<file path="src/rtl/adder_share_arbiter.sv">
// Round-robin arbiter that time-shares one Kogge-Stone adder among NUM_REQ
// requesters and returns results through a single-entry response register.

module configurable_kogge_stone_adder #(
  parameter int DATA_WIDTH = 32
) (
  input  logic [DATA_WIDTH-1:0] a,
  input  logic [DATA_WIDTH-1:0] b,
  input  logic                  cin,
  output logic [DATA_WIDTH-1:0] sum,
  output logic                  cout
);

  localparam int LVL = $clog2(DATA_WIDTH);

  logic [DATA_WIDTH-1:0] gk, pk, gn, pn;
  logic [DATA_WIDTH:0]   carry;

  // Parallel-prefix tree: after LVL levels, gk[i]/pk[i] span bits [i:0].
  always_comb begin
    gk = a & b;
    pk = a ^ b;
    gn = gk;
    pn = pk;
    for (int l = 0; l < LVL; l++) begin
      gn = gk;
      pn = pk;
      for (int i = 0; i < DATA_WIDTH; i++) begin
        if (i >= (1 << l)) begin
          gn[i] = gk[i] | (pk[i] & gk[i - (1 << l)]);
          pn[i] = pk[i] & pk[i - (1 << l)];
        end
      end
      gk = gn;
      pk = pn;
    end
  end

  // Carry-in enters as a generate below bit 0 of every prefix group.
  assign carry = {gk | (pk & {DATA_WIDTH{cin}}), cin};
  assign sum   = (a ^ b) ^ carry[DATA_WIDTH-1:0];
  assign cout  = carry[DATA_WIDTH];

endmodule

module adder_share_arbiter #(
  parameter int DATA_WIDTH = 32,
  parameter int NUM_REQ    = 4,
  localparam int IDW       = $clog2(NUM_REQ)
) (
  input  logic                          clk,
  input  logic                          rst_n,
  input  logic [NUM_REQ-1:0]            req_valid,
  output logic [NUM_REQ-1:0]            req_ready,
  input  logic [NUM_REQ*DATA_WIDTH-1:0] req_a,
  input  logic [NUM_REQ*DATA_WIDTH-1:0] req_b,
  input  logic [NUM_REQ-1:0]            req_cin,
  output logic                          rsp_valid,
  input  logic                          rsp_ready,
  output logic [IDW-1:0]                rsp_id,
  output logic [DATA_WIDTH-1:0]         rsp_sum,
  output logic                          rsp_cout
);

  // Returns {found, index} of the first valid requester after 'last', wrapping.
  function automatic logic [IDW:0] rr_pick(input logic [NUM_REQ-1:0] v,
                                           input logic [IDW-1:0]     last);
    logic [IDW:0] r;
    int           idx;
    r = '0;
    for (int k = NUM_REQ; k >= 1; k--) begin
      idx = (int'(last) + k) % NUM_REQ;
      if (v[idx]) r = {1'b1, idx[IDW-1:0]};
    end
    return r;
  endfunction

  logic                  run_q, run_d;
  logic [IDW-1:0]        last_grant_q, last_grant_d;
  logic                  rsp_valid_q, rsp_valid_d;
  logic [IDW-1:0]        rsp_id_q, rsp_id_d;
  logic [DATA_WIDTH-1:0] rsp_sum_q, rsp_sum_d;
  logic                  rsp_cout_q, rsp_cout_d;

  logic                  gnt_found;
  logic [IDW-1:0]        gnt_idx;
  logic                  accept;
  logic                  hs;
  logic [DATA_WIDTH-1:0] add_a, add_b, add_sum;
  logic                  add_cin, add_cout;

  // run_q holds off grants until the first clock edge after reset release.
  always_comb begin
    {gnt_found, gnt_idx} = rr_pick(req_valid, last_grant_q);
    accept    = !rsp_valid_q || rsp_ready;
    hs        = gnt_found && accept && run_q;
    req_ready = '0;
    if (hs) req_ready[gnt_idx] = 1'b1;
  end

  always_comb begin
    add_a   = '0;
    add_b   = '0;
    add_cin = 1'b0;
    for (int i = 0; i < NUM_REQ; i++) begin
      if (gnt_idx == IDW'(i)) begin
        add_a   = req_a[i*DATA_WIDTH +: DATA_WIDTH];
        add_b   = req_b[i*DATA_WIDTH +: DATA_WIDTH];
        add_cin = req_cin[i];
      end
    end
  end

  configurable_kogge_stone_adder #(
    .DATA_WIDTH(DATA_WIDTH)
  ) u_adder (
    .a   (add_a),
    .b   (add_b),
    .cin (add_cin),
    .sum (add_sum),
    .cout(add_cout)
  );

  // A drain without a new accept clears valid but leaves the payload stale.
  always_comb begin
    run_d        = 1'b1;
    last_grant_d = last_grant_q;
    rsp_valid_d  = rsp_valid_q;
    rsp_id_d     = rsp_id_q;
    rsp_sum_d    = rsp_sum_q;
    rsp_cout_d   = rsp_cout_q;
    if (hs) begin
      last_grant_d = gnt_idx;
      rsp_valid_d  = 1'b1;
      rsp_id_d     = gnt_idx;
      rsp_sum_d    = add_sum;
      rsp_cout_d   = add_cout;
    end else if (rsp_ready) begin
      rsp_valid_d  = 1'b0;
    end
  end

  always_ff @(posedge clk or negedge rst_n) begin
    if (!rst_n) begin
      run_q        <= 1'b0;
      last_grant_q <= IDW'(NUM_REQ - 1);
      rsp_valid_q  <= 1'b0;
      rsp_id_q     <= '0;
      rsp_sum_q    <= '0;
      rsp_cout_q   <= 1'b0;
    end else begin
      run_q        <= run_d;
      last_grant_q <= last_grant_d;
      rsp_valid_q  <= rsp_valid_d;
      rsp_id_q     <= rsp_id_d;
      rsp_sum_q    <= rsp_sum_d;
      rsp_cout_q   <= rsp_cout_d;
    end
  end

  assign rsp_valid = rsp_valid_q;
  assign rsp_id    = rsp_id_q;
  assign rsp_sum   = rsp_sum_q;
  assign rsp_cout  = rsp_cout_q;

endmodule

</file>
<file path="config.mk">
export PLATFORM = asap7
export DESIGN_NAME = adder_share_arbiter
export DESIGN_NICKNAME = d
export VERILOG_FILES = /design/src/rtl/adder_share_arbiter.sv
export SDC_FILE = /design/constraint.sdc
export NUM_CORES = 1
export LEC_CHECK = 0
export BUFFER_PORTS_ARGS = -buffer_cell BUFx2_ASAP7_75t_R
export CORE_UTILIZATION = 38
export CORNER = TC
export CTS_CLUSTER_SIZE = 24
export DETAILED_ROUTE_END_ITERATION = 6
export GPL_TIMING_DRIVEN = 0
export PLACE_DENSITY = 0.68
export RECOVER_POWER = 50
export SLEW_MARGIN = 0
export SYNTH_ARGS = -nofsm -noshare
export SYNTH_HDL_FRONTEND = slang
export SYNTH_SLANG_ARGS = --single-unit
export TNS_END_PERCENT = 10
</file>
<file path="constraint.sdc">
# times in ps, capacitances in fF
create_clock -name clk -period 710 [get_ports clk]
set_clock_uncertainty 15 [all_clocks]
set_input_delay 213 -clock clk [delete_from_list [all_inputs] [get_ports clk]]
set_output_delay 213 -clock clk [all_outputs]
set_load 5 [all_outputs]
</file>
<file path="asap7_excerpts/config.mk">
# Excerpt of asap7/config.mk
# The design's config.mk overrides what is set with ?=.
export DONT_USE_CELLS          = *x1p*_ASAP7* *xp*_ASAP7*
export DONT_USE_CELLS          += SDF* ICG*
export IO_PLACER_H             ?= M4
export IO_PLACER_V             ?= M5
export MIN_ROUTING_LAYER       ?= M2
export MIN_CLK_ROUTING_LAYER   ?= M4
export MAX_ROUTING_LAYER       ?= M7
</file>
<file path="asap7_excerpts/tech.lef">
# Excerpt of asap7/lef/asap7_tech_1x_201209.lef
LAYER M2
  TYPE ROUTING ;
  DIRECTION HORIZONTAL ;
  WIDTH 0.018 ;
  PITCH 0.045 0.036 ;
END M2
LAYER M3
  TYPE ROUTING ;
  DIRECTION VERTICAL ;
  PITCH 0.036 ;
  WIDTH 0.018 ;
END M3
LAYER M4
  TYPE ROUTING ;
  DIRECTION HORIZONTAL ;
  PITCH 0.048 ;
  WIDTH 0.024 ;
END M4
LAYER M5
  TYPE ROUTING ;
  DIRECTION VERTICAL ;
  PITCH 0.048 ;
  WIDTH 0.024 ;
END M5
LAYER M6
  TYPE ROUTING ;
  DIRECTION HORIZONTAL ;
  PITCH 0.064 ;
  WIDTH 0.032 ;
END M6
LAYER M7
  TYPE ROUTING ;
  DIRECTION VERTICAL ;
  PITCH 0.064 ;
  WIDTH 0.032 ;
  TYPE ROUTING ;
  DIRECTION VERTICAL ;
END M7
# Excerpt of asap7/lef/asap7sc7p5t_28_R_1x_220121a.lef
SITE asap7sc7p5t
  CLASS CORE ;
  SIZE 0.054 BY 0.270 ;
END asap7sc7p5t
</file>
<file path="asap7_excerpts/setRC.tcl">
# Excerpt of asap7/setRC.tcl
# Resistance in kohm and capacitance in fF, per um of wire. Final timing uses extracted values instead.
set_layer_rc -layer M2 -resistance 4.62311E-02 -capacitance 1.84542E-01
set_layer_rc -layer M3 -resistance 3.63251E-02 -capacitance 1.53955E-01
set_layer_rc -layer M4 -resistance 2.03083E-02 -capacitance 1.89434E-01
set_layer_rc -layer M5 -resistance 1.93005E-02 -capacitance 1.71593E-01
set_layer_rc -layer M6 -resistance 1.18619E-02 -capacitance 1.76146E-01
set_layer_rc -layer M7 -resistance 1.25311E-02 -capacitance 1.47030E-01
set_wire_rc -signal -resistance 3.23151E-02 -capacitance 1.73323E-01
set_wire_rc -clock -resistance 5.13971E-02 -capacitance 1.44549E-01
</file>
<file path="asap7_excerpts/cells.lib">
/* Parts of the Liberty data used for synthesis and timing (excerpt, values as in the source).
   Cells: for some kinds of gate, the type with the most instances after synthesis of run 1. It also
   covers part of the worst setup path after layout of run 1. Some of that path's arcs have their
   delay table, with only the index points near the path's slews and loads. Of an arc's conditions,
   only those that set its delay on the path are kept. The other tables are samples, cut to their
   first index points. All files have the units and conditions of the first. Other cells, attributes
   and tables are omitted. */
/* asap7/lib/NLDM/asap7sc7p5t_AO_RVT_TT_nldm_211120.lib.gz */
library (asap7sc7p5t_AO_RVT_TT_nldm_211120) {
  delay_model : table_lookup;
  capacitive_load_unit (1,ff);
  leakage_power_unit : "1pW";
  time_unit : "1ps";
  voltage_unit : "1V";
  nom_temperature : 25;
  nom_voltage : 0.7;
  operating_conditions (PVT_0P7V_25C) {
    process : 1;
    temperature : 25;
    voltage : 0.7;
  }
  lu_table_template (delay_template_7x7_x1) {
    variable_1 : input_net_transition;
    variable_2 : total_output_net_capacitance;
  }
  cell (AOI21x1_ASAP7_75t_R) {
    area : 0.11664;
    pin (Y) {
      direction : output;
      function : "(!A1 * !B) + (!A2 * !B)";
      max_capacitance : 23.04;
      timing () {
        related_pin : "A1";
        timing_sense : negative_unate;
        timing_type : combinational;
        cell_rise (delay_template_7x7_x1) {
          index_1 ("20, 40");
          index_2 ("1.44, 2.88, 5.76, 11.52");
          values ( \
            "16.4899, 22.2574, 33.635, 56.0495", \
            "20.1967, 27.066, 38.7575, 61.2457" \
          );
        }
      }
    }
    pin (A1) {
      direction : input;
      capacitance : 1.11252;
    }
    pin (A2) {
      direction : input;
      capacitance : 0.963289;
    }
    pin (B) {
      direction : input;
      capacitance : 1.13437;
    }
  }
}
/* asap7/lib/NLDM/asap7sc7p5t_INVBUF_RVT_TT_nldm_220122.lib.gz */
library (asap7sc7p5t_INVBUF_RVT_TT_nldm_211120) {
  lu_table_template (delay_template_7x7_x1) {
    variable_1 : input_net_transition;
    variable_2 : total_output_net_capacitance;
  }
  cell (BUFx2_ASAP7_75t_R) {
    area : 0.0729;
    leakage_power () {
      value : 136.426;
    }
    pin (Y) {
      direction : output;
      function : "A";
      max_capacitance : 92.16;
      timing () {
        related_pin : "A";
        timing_sense : positive_unate;
        timing_type : combinational;
        cell_rise (delay_template_7x7_x1) {
          index_1 ("5, 10, 20");
          index_2 ("2.88, 5.76, 11.52, 23.04");
          values ( \
            "20.4947, 26.5415, 38.1179, 60.9729", \
            "22.2233, 28.3809, 39.8884, 62.7182", \
            "25.515, 31.5351, 43.0399, 65.9169" \
          );
        }
      }
    }
    pin (A) {
      direction : input;
      capacitance : 0.534279;
    }
  }
  cell (BUFx3_ASAP7_75t_R) {
    area : 0.08748;
    pin (Y) {
      direction : output;
      function : "A";
      max_capacitance : 92.16;
      timing () {
        related_pin : "A";
        timing_sense : positive_unate;
        timing_type : combinational;
        cell_rise (delay_template_7x7_x1) {
          index_1 ("40, 80");
          index_2 ("5.76, 11.52");
          values ( \
            "32.3295, 40.228", \
            "39.5581, 47.4627" \
          );
        }
      }
    }
    pin (A) {
      direction : input;
      capacitance : 0.62959;
    }
  }
}
/* asap7/lib/NLDM/asap7sc7p5t_OA_RVT_TT_nldm_211120.lib.gz */
library (asap7sc7p5t_OA_RVT_TT_nldm_211120) {
  lu_table_template (delay_template_7x7_x1) {
    variable_1 : input_net_transition;
    variable_2 : total_output_net_capacitance;
  }
  power_lut_template (power_template_7x7_x1) {
    variable_1 : input_transition_time;
    variable_2 : total_output_net_capacitance;
  }
  cell (OA21x2_ASAP7_75t_R) {
    area : 0.10206;
    leakage_power () {
      value : 177.822;
    }
    pin (Y) {
      direction : output;
      function : "(A1 * B) + (A2 * B)";
      max_capacitance : 92.16;
      timing () {
        related_pin : "B";
        timing_sense : positive_unate;
        timing_type : combinational;
        when : "(A1 * !A2)";
        cell_rise (delay_template_7x7_x1) {
          index_1 ("40, 80");
          index_2 ("1.44, 2.88, 5.76");
          values ( \
            "29.2952, 33.0099, 39.4472", \
            "35.3927, 39.2085, 45.718" \
          );
        }
      }
      internal_power () {
        related_pin : "B";
        when : "(!A1 * A2)";
        rise_power (power_template_7x7_x1) {
          index_1 ("5, 10");
          index_2 ("1.44, 2.88, 5.76");
          values ( \
            "0.171632, 0.179926, 0.188341", \
            "0.167973, 0.176017, 0.184647" \
          );
        }
      }
    }
    pin (A1) {
      direction : input;
      capacitance : 0.554684;
    }
    pin (A2) {
      direction : input;
      capacitance : 0.584891;
    }
    pin (B) {
      direction : input;
      capacitance : 0.572654;
    }
  }
}
/* asap7/lib/NLDM/asap7sc7p5t_SIMPLE_RVT_TT_nldm_211120.lib.gz */
library (asap7sc7p5t_SIMPLE_RVT_TT_nldm_211120) {
  lu_table_template (delay_template_7x7_x1) {
    variable_1 : input_net_transition;
    variable_2 : total_output_net_capacitance;
  }
  power_lut_template (power_template_7x7_x1) {
    variable_1 : input_transition_time;
    variable_2 : total_output_net_capacitance;
  }
  cell (AND3x1_ASAP7_75t_R) {
    area : 0.08748;
    leakage_power () {
      value : 100.76;
    }
    pin (Y) {
      direction : output;
      function : "(A * B * C)";
      max_capacitance : 46.08;
      timing () {
        related_pin : "C";
        timing_sense : positive_unate;
        timing_type : combinational;
        cell_rise (delay_template_7x7_x1) {
          index_1 ("20, 40, 80, 160");
          index_2 ("0.72, 1.44");
          values ( \
            "26.0358, 29.7683", \
            "28.9377, 32.7618", \
            "33.3822, 37.2865", \
            "39.6781, 43.7865" \
          );
        }
      }
      internal_power () {
        related_pin : "C";
        rise_power (power_template_7x7_x1) {
          index_1 ("5, 10, 20");
          index_2 ("0.72, 1.44");
          values ( \
            "0.0961498, 0.100344", \
            "0.092988, 0.09699", \
            "0.0883267, 0.0919577" \
          );
        }
      }
    }
    pin (A) {
      direction : input;
      capacitance : 0.589755;
    }
    pin (B) {
      direction : input;
      capacitance : 0.553015;
    }
    pin (C) {
      direction : input;
      capacitance : 0.55229;
    }
  }
  cell (NOR2x1_ASAP7_75t_R) {
    area : 0.08748;
    pin (Y) {
      direction : output;
      function : "(!A * !B)";
      max_capacitance : 46.08;
      timing () {
        related_pin : "B";
        timing_sense : negative_unate;
        timing_type : combinational;
        cell_fall (delay_template_7x7_x1) {
          index_1 ("10, 20, 40");
          index_2 ("0.72, 1.44, 2.88");
          values ( \
            "9.06089, 11.5417, 16.4448", \
            "11.6821, 14.8341, 19.867", \
            "15.2783, 19.5744, 26.2043" \
          );
        }
      }
    }
    pin (A) {
      direction : input;
      capacitance : 1.00136;
    }
    pin (B) {
      direction : input;
      capacitance : 1.01718;
    }
  }
}
</file>
Use of the excerpt's cells after synthesis of run 1

Cells by type:

| library cell                  | number | area of all instances (um2) |
|---|---|---|
| AND3x1                        | 136    | 11.897 |
| OA21x2                        | 105    | 10.716 |
| BUFx2                         | 79     | 5.759 |
| AOI21x1                       | 16     | 1.866 |
| NOR2x1                        | 13     | 1.137 |
| BUFx3                         | 10     | 0.875 |
| types not in the excerpt (38) | 723    | 91.315 |
| all cells                     | 1,082  | 123.566 |

Cell delays on the worst setup path of the routed design of run 1

With extracted wires. A load is pins plus wire; the timer also models wire resistance, so a delay can differ from the table's value at that load.

Kind: input to output
Input arrival: 213.0 ps

Arcs:

| library cell | arc     | transitions  | input wire delay (ps) | input slew (ps) | load capacitance (fF) | cell delay (ps) | arrival at the output (ps) |
|---|---|---|---|---|---|---|---|
| BUFx2        | A to Y  | rise to rise | 0.0                   | 0.1             | 6.83                  | 26.5            | 239.5 |
| NOR2x1       | B to Y  | rise to fall | 0.3                   | 35.1            | 1.84                  | 20.1            | 260.0 |
| AOI21x1      | A1 to Y | fall to rise | 0.1                   | 21.6            | 5.22                  | 31.3            | 291.3 |
| OA21x2       | B to Y  | rise to rise | 1.5                   | 54.8            | 1.30                  | 31.2            | 324.0 |
| BUFx2        | A to Y  | rise to rise | 0.1                   | 12.3            | 12.75                 | 41.3            | 365.4 |
| BUFx3        | A to Y  | rise to rise | 4.4                   | 64.6            | 11.49                 | 44.0            | 413.7 |
| AND3x1       | C to Y  | rise to rise | 0.9                   | 40.4            | 1.30                  | 32.0            | 446.6 |
| BUFx2        | A to Y  | rise to rise | 0.2                   | 18.6            | 5.23                  | 29.8            | 476.6 |

Data arrival time: 477.0 ps
Required time: 482.0 ps
Slack: 5.0 ps

==> results of run 1 <==
sequential cells by signal (all words and copies together), names as in the netlist:
signal / flops
rsp_id: 2
run_q: 1
rsp_sum: 32
rsp_valid: 1
last_grant_q: 2
rsp_cout: 1
final cells by class:
class	count	area, sq um
plain buffers	94	7.45
clock buffers	5	0.510
clock inverters	1	0.0875
fillers	1866	168
inverters	75	3.28
multi-input cells	872	98.2
flip-flops and latches	39	14.8
well taps	132	3.85
tie cells	40	1.75
repair buffers	308	22.5
through the flow:
step	total power [mW]	setup WS [ps]	hold slack (ps)	cell area, sq um	util, %
2_1_floorplan	1.07	37.8	40.2	125	-
3_3_place_gp	1.24	-40.0	41.9	151	47.3
3_5_place_dp	1.25	-41.4	43.9	151	47.3
4_1_cts	1.28	-4.47	43.7	152	47.4
5_1_grt	1.34	0.242	45.2	152	47.5
6_report	1.29	4.98	44.2	152	47.5
power groups by stage:
stage	Sequential, mW	Clock (mW)	Combinational [mW]
6_report	0.129	0.0370	1.13
5_1_grt	0.131	0.0391	1.17
4_1_cts	0.129	0.0372	1.12
3_5_place_dp	0.131	0	1.12
3_3_place_gp	0.131	0	1.11
2_1_floorplan	0.129	0	0.940
cells by family (layout without fill, tap and decap cells):
group | after synthesis | after routing | share of synthesized area, %
simple gates | 458 | 458 | 34.7
flops | 39 | 39 | 12.0
xor+xnor | 54 | 54 | 7.07
fa+ha+maj | 24 | 24 | 2.61
buf+inv | 170 | 483 | 8.66
compound gates | 336 | 336 | 34.9
other cells | 1 | 40 | 0.0354
final timing paths:
check	slack (ps)	depth (start not counted)	end
worst max-delay path	5	8	req_ready[0]
min in group asynchronous	166	1	rsp_id[1]
worst min-delay path	44	1	rsp_id[1]
worst min register to register	44	1	rsp_id[1]
max in group asynchronous	439	1	last_grant_q[1]
worst max register to register	92	16	rsp_sum[29]
timing repair:
action | in CTS | in global routing
setup buffers | 0 | 2
gates cloned | 0 | 0
resized for setup | 2 | 5
setup endpoints to repair | 3 | 4
pin swaps | 0 | 1
hold buffers | 0 | 0
per-layer routing:
metal / track usage, % / vias to the layer above / part of all wire, %
M7: 0 / - / 0
M6: 0 / 0 / 0
M5: 6.36 / 4 / 8.0
M4: 5.49 / 262 / 15
M3: 25.0 / 1209 / 45
M2: 27.4 / 6836 / 32
M1: - / 4727 / -
cells in the final DEF (no fill, tap or decap), types with 21 or more instances in the layout:
cell type,Yosys,routed
AND3x1,136,136
OA21x2,105,105
XOR2x2,28,28
OAI21x1,26,26
AO21x1,41,41
AND2x2,68,68
OR4x1,65,65
TIEHIx1,1,40
AO221x1,58,58
XNOR2x2,21,21
AND4x1,53,53
OA211x2,23,23
OR3x1,32,32
NAND2x1,64,62
INVx1,75,75
MAJx2,23,23
DFFASRHQNx1,39,39
BUFx2,79,381
critical path, cell delays in order:
cell     delay (ps)
BUFx2            27
NOR2x1           20
AOI21x1          31
OA21x2           31
BUFx2            41
BUFx3            44
AND3x1           32
BUFx2            30
==> impl_metrics.ini, run 1 <==
[cells_and_area]
diodes = 0
instances_no_fill = 1566
area_growth_pct = 23.3
layout-drive-gt1-share_pct = 50.7
nets = 1703

[die]
die_area_sq_um = 401
row_count = 66
io_pins = 307
fp.dieH_um = 20.0
core_area_sq_um = 320
initial_core_util_pct = 38.6
die_w_um = 20.0

[placement]
dp_cells = 1559
dpl.hpwl_um = 3880
io_buffers = 306
gp_congestion = 0.651

[power]
clkPwrFrac_pct = 2.9
intPower_mw = 0.670
switching_share_pct = 48.3
pwr-share-seq_pct = 9.9
peakVddDrop_mv = 2.13
p_leak_nw = 111
p_comb_share_pct = 87.2
p_sw_mw = 0.625
cellPowerDensity_nw_per_um2 = 8500

[synthesis]
synthMostInstantiatedCell = AND3x1
synth_top_area_share_pct = 12.0
ys_ff_latch = 39
avgSynthCellArea_sq_um = 0.114
synth_commonest_cells = 136 x AND3x1, 105 x OA21x2, 79 x BUFx2
yosys.area.top_type = DFFASRHQNx1
synthCells = 1082
synth_cell_types = 44
async_flop_share_pct = 100
yosys-top-cells-area = DFFASRHQNx1 12%, AND3x1 9.6%, OA21x2 8.7%
ys.flop_type = DFFASRHQNx1
ys_seq_area_share_pct = 12.0
netlist_area_sq_um = 124
synth_warnings = 1

[global_routing]
grt_pass1_vias = 11700
grt_util_all_layers_pct = 13.1
grt_max_degree = 40
grt-ovfl-total = 0
grt_pass1_wl_um = 6530

[critical_path]
startpoint = req_valid[1]
arrival_ps = 477
setup.worst_path.start_class = input pin
end_kind = output port
reg2reg_from = last_grant_q[0]
worst-setup-path-type = input pin to output port
cp_max_fo = 10
required_ps = 482

[sta]
relSlewSlack_pct = 36.0
rsz0062_at_grt = false
clock.fmax_ghz = 1.42
worst_pin_slew_ps = 205
setup_violations = 0
fin_crit_ps = 705
slew_viol_final = 0
fin_crit_sh_pct = 99.3
finalSetupTns_ps = 0
hold_viol_final = 0

[routing]
vias_per_cell = 8.33
m3_wirelength_um = 2040
initialDrtViolationCount = 373
m2Wirelength_um = 1480
dr.pass1.iters = 4
wl_m4_um = 674
drtAntennaViolNets = 0
drcViolationCount = 0
routed_wirelength_um = 4570
wl_per_cell_um = 2.92
dr_total_vias = 13000

[status]
status = complete, no violations

[min_path]
hold_class = flop to flop
hp-start = rsp_id[1]

[clock_tree]
clk_pin_slew_ps = 26
ctsHtreeMaxLevel = 2
root_buffer = BUFx4
cts_tree = built
clock-sinks = 39
cts_buffer_depth = 2
cts_buffers = 5
clk_latency_ps = 59

[job]
drv_cap = 0
No activity file was read; power rests on OpenSTA's default activity.
==> run 2, diff against run 1 <==
CORE_UTILIZATION = 54   (was 38)
PLACE_DENSITY = 0.89   (was 0.68)
SLEW_MARGIN = 25   (was 0)
==> run 2 against run 1 <==
Net effect:
- clock-buffer cell count stayed put
- final area is 0.55% lower
- final cell count is 1.5% lower
- global-route usage is 3.3 points higher
- first-iteration DRC count is 16% higher
- clock power is 11% higher
- sequential share of layout area is 0.053 points higher
- combinational power hardly changed
- setup slack worse by 1.4 ps
- register-to-register slack better by 8 ps
- utilization is 20 points higher
- power is 0.35% lower
==> impl_metrics.ini, run 2 (same netlist as run 1, synthesis figures left out) <==
[status]
status = complete, no violations

[clock_tree]
cts_buffer_depth = 2
cts_setup_buffers = 0
cts_buffers = 5
ctsHtreeMaxLevel = 2
cts_tree = built
clk_latency_ps = 60
clock-sinks = 39
root_buffer = BUFx4
clk_pin_slew_ps = 29

[critical_path]
cpMaxStageDelayCell = BUFx2
startpoint = req_valid[1]
reg2reg_from = last_grant_q[0]
arrival_ps = 478
worst-setup-path-type = input pin to output port
required_ps = 482
crit_path_max_incr_delay_ps = 58
path_cells = BUFx2 -> NOR2x2 -> OR3x2 -> NAND2x2 -> BUFx2 -> AND3x1 -> BUFx2
end_kind = output port
cpMostUsedCell = BUFx2
setup.worst_path.start_class = input pin
cp_max_fo = 19
cp.buffers_inverters = 3
cp_top_family = simple AND/OR/NAND/NOR gates

[die]
die_w_um = 17.1
io_pins = 307
core_area_sq_um = 224
initial_core_util_pct = 55.2
die_area_sq_um = 293
row_count = 55
fp.dieH_um = 17.1

[global_routing]
grt_pass1_vias = 11700
grt_pass1_wl_um = 6120
grt_util_all_layers_pct = 16.3
grt-ovfl-total = 0
grt_max_degree = 40

[sta]
clock.fmax_ghz = 1.42
slew_viol_final = 0
setup_ws_ps = 3.57
relSlewSlack_pct = 35.0
fin_crit_ps = 706
fin_crit_sh_pct = 99.5
worst_pin_slew_ps = 208
rsz0062_at_grt = true
setup_violations = 0
hold_viol_final = 0

[cells_and_area]
layout-drive-gt1-share_pct = 50.7
mostFrequentLayoutCell = BUFx2
fin_area_sq_um = 152
fillCellCount = 1243
largest_reg_flops = 32
nets = 1700
diodes = 0
fin_util_pct = 67.7
final_cell_mix = 382 x BUFx2, 136 x AND3x1, 105 x OA21x2, 75 x INVx1, 68 x AND2x2
area_growth_pct = 22.6

[placement]
placed_cell_area_sq_um = 151
gp_congestion = 0.647
dpl.hpwl_um = 3550
pre_cts_slack_ps = -34.2
io_buffers = 306

[power]
p_leak_nw = 111
totalPowerFinal_mw = 1.29
peakVddDrop_mv = 3.26
cellPowerDensity_nw_per_um2 = 8520

[min_path]
hold_class = flop to flop
hp-start = rsp_id[0]

[routing]
drcViolationCount = 0
dr_total_vias = 13100
dr.pass1.iters = 4
drtAntennaViolNets = 0
routed_wirelength_um = 4170
wl_per_cell_um = 2.70
vias_per_cell = 8.46
initialDrtViolationCount = 433

[job]
drv_cap = 0
[run 2: cell types whose count changed in the layout (fill, tap and decap cells not counted)]
cell | before | now
BUFx3 | 14 | 11
INVx3 | 0 | 2
BUFx2 | 381 | 382
BUFx6f | 4 | 3
[run 2: power breakdown]
group          leakage (nW)  switching, mW  internal (mW)
Combinational           103          0.576          0.544
Sequential             7.26         0.0190          0.110
Clock                 0.853         0.0263         0.0147
Total                   111          0.621          0.669
[run 2: per-layer routing]
layer	GRT usage (%)	wire length [um]
M4	6.99	793
M5	7.35	325
M2	34.0	1150
M6	0	2
M3	31.9	1890
M7	0	0
[run 2: final cells by class]
type	instances	area (sq um)	area share (%)
Sequential cell	39	14.8	9.76
Buffer	93	7.29	4.81
Tap cell	110	3.21	2.12
Clock inverter	3	0.233	0.154
Timing Repair Buffer	306	22.3	14.7
Tie cell	40	1.75	1.15
Clock buffer	5	0.510	0.337
Multi-Input combinational cell	872	98.2	64.8
Inverter	75	3.28	2.17
[run 2: final timing paths]
path	to	slack, ps	cells after the start
max in group asynchronous	last_grant_q[1]	443	1
max	req_ready[1]	4	7
min	rsp_id[0]	43	1
max reg2reg	rsp_sum[29]	100	16
min in group asynchronous	rsp_id[1]	160	1
min reg2reg	rsp_id[0]	43	1
[run 2: through the flow]
step,cells,setup TNS (ps),hold slack [ps]
4_1_cts,1543,0,42.7
3_3_place_gp,1537,-339,42.9
5_1_grt,1543,-3.11,44.7
6_report,1543,0,43.4
3_5_place_dp,1537,-428,43.4
2_1_floorplan,1121,0,40.2
[run 2: worst reg2reg max path, stage delays in order (launching register included)]
cell and delay [ps]:
DFFASRHQNx1 81, AND2x2 35, BUFx4f 26, AOI21x1 20, OA21x2 29, BUFx3 30
BUFx2 38, BUFx3 39, AND4x1 40, AO211x2 29, AOI22x1 24, AND3x1 34
AO21x1 32, OR4x1 39, AO21x1 27, XOR2x2 34, OA21x2 20
[run 2: what timing repair did]
item,in CTS,in global routing
hold buffers,0,0
endpoints found under the setup margin,3,4
resized for setup,1,2
==> run 3, diff against run 2 <==
CORE_UTILIZATION = 55   (was 54)
CTS_CLUSTER_SIZE = default   (was 24)
PLACE_DENSITY = 0.9   (was 0.89)
SLEW_MARGIN = 30   (was 25)
clock period = 865 ps   (was 710 ps; I/O delays follow)
==> run 3 against run 2 <==
Net effect:
- register-to-register slack improved by 160 ps
- clock power is 16% lower
- final cell count is 0.13% higher
- utilization increased by 0.50 points
- via count down 0.69%
- global-route usage rose by 0.54 points
- first-iteration DRC count shrank 24%
- sequential power fell by 18%
- combinational power is 18% lower
- largest cell class unchanged
==> impl_metrics.ini, run 3 (same netlist as run 1, synthesis figures left out) <==
[cells_and_area]
fillCellCount = 1256
nets = 1702
area_growth_pct = 22.6
mostFrequentLayoutCell = BUFx2
layout-drive-gt1-share_pct = 50.6
largest_reg_flops = 32
fin_util_pct = 68.2
final_cell_mix = 385 x BUFx2, 136 x AND3x1, 105 x OA21x2, 75 x INVx1, 68 x AND2x2
instances_no_fill = 1545
diodes = 0
fin_area_sq_um = 152

[placement]
gp_congestion = 0.662
dpl.hpwl_um = 3530
placed_cell_area_sq_um = 151
pre_cts_slack_ps = 35.0
dp_cells = 1537
io_buffers = 306

[job]
drv_cap = 0

[critical_path]
path_cells = BUFx2 -> AND2x2 -> BUFx4f -> AOI21x1 -> OA21x2 -> BUFx3 -> NAND2x1 -> BUFx2 -> AND3x1 -> BUFx2
cpMostUsedCell = BUFx2
cp_max_fo = 10
setup.worst_path.start_class = input pin
cp_top_family = buffers and inverters
end_kind = output port
reg2reg_from = last_grant_q[0]
cpMaxStageDelayCell = BUFx2
required_ps = 591
worst-setup-path-type = input pin to output port
cp.buffers_inverters = 5
arrival_ps = 561
crit_path_max_incr_delay_ps = 49
startpoint = req_valid[3]

[die]
die_w_um = 17.0
fp.dieH_um = 17.0
die_area_sq_um = 289
io_pins = 307
core_area_sq_um = 222
initial_core_util_pct = 55.6
row_count = 55

[clock_tree]
clk_latency_ps = 60
cts_buffers = 5
cts_tree = built
root_buffer = BUFx4
clk_pin_slew_ps = 29
cts_resized = 0
cts_hold_buffers = 0
ctsHtreeMaxLevel = 2
clock-sinks = 39
cts_buffer_depth = 2
cts_setup_buffers = 0

[global_routing]
grt_pass1_vias = 11900
grt_util_all_layers_pct = 16.9
grt-ovfl-total = 0
grt_max_degree = 40
grt_pass1_wl_um = 6100

[status]
status = complete, no violations

[sta]
finalSetupTns_ps = 0
whs_ps = 43.5
slew_viol_final = 0
clock.fmax_ghz = 1.20
relSlewSlack_pct = 39.9
fin_crit_ps = 836
worst_pin_slew_ps = 192
hold_viol_final = 0
fin_crit_sh_pct = 96.6
rsz0062_at_grt = false
setup_ws_ps = 29.2
setup_violations = 0

[routing]
drtAntennaViolNets = 0
initialDrtViolationCount = 329
wl_per_cell_um = 2.69
drcViolationCount = 0
wl_m4_um = 825
routed_wirelength_um = 4160
top_layer_used = M6
m2Wirelength_um = 1100
m3_wirelength_um = 1930
vias_per_cell = 8.39
dr_total_vias = 13000
dr.pass1.iters = 6

[power]
totalPowerFinal_mw = 1.06
peakVddDrop_mv = 2.55
p_leak_nw = 111
cellPowerDensity_nw_per_um2 = 6980

[min_path]
hold_class = flop to flop
hp-start = rsp_id[1]
==> run 3: cell type report <==
type                            count  area, sq um  area share [%]
Tie cell                           40         1.75            1.15
Clock inverter                      3        0.233           0.154
Tap cell                          110         3.21            2.12
Inverter                           75         3.28            2.16
Sequential cell                    39         14.8            9.76
Buffer                             95         7.42            4.90
Clock buffer                        5        0.510           0.337
Timing Repair Buffer              306         22.3            14.7
Multi-Input combinational cell    872         98.0            64.7
==> run 3: metal layers <==
metal | global-route usage, % | vias to the layer above
M7 | 0 | -
M6 | 0 | 0
M5 | 6.70 | 2
M4 | 7.81 | 293
M3 | 34.0 | 1512
M2 | 34.1 | 6434
M1 | - | 4727
==> run 3: report_power, final <==
group / switching (mW) / internal (mW) / leakage, nW / total, mW
Clock: 0.0223 / 0.0121 / 0.853 / 0.0343
Sequential: 0.0156 / 0.0900 / 7.26 / 0.106
Combinational: 0.471 / 0.447 / 103 / 0.918
Total: 0.509 / 0.549 / 111 / 1.06
==> run 3: final timing paths <==
check	to	slack, ps	cells after the start
setup reg to reg	rsp_sum[29]	258	16
setup / recovery	req_ready[1]	29	10
max in group asynchronous	last_grant_q[1]	535	1
hold reg to reg	rsp_id[1]	43	1
min in group asynchronous	rsp_cout	207	1
hold / removal	rsp_id[1]	43	1
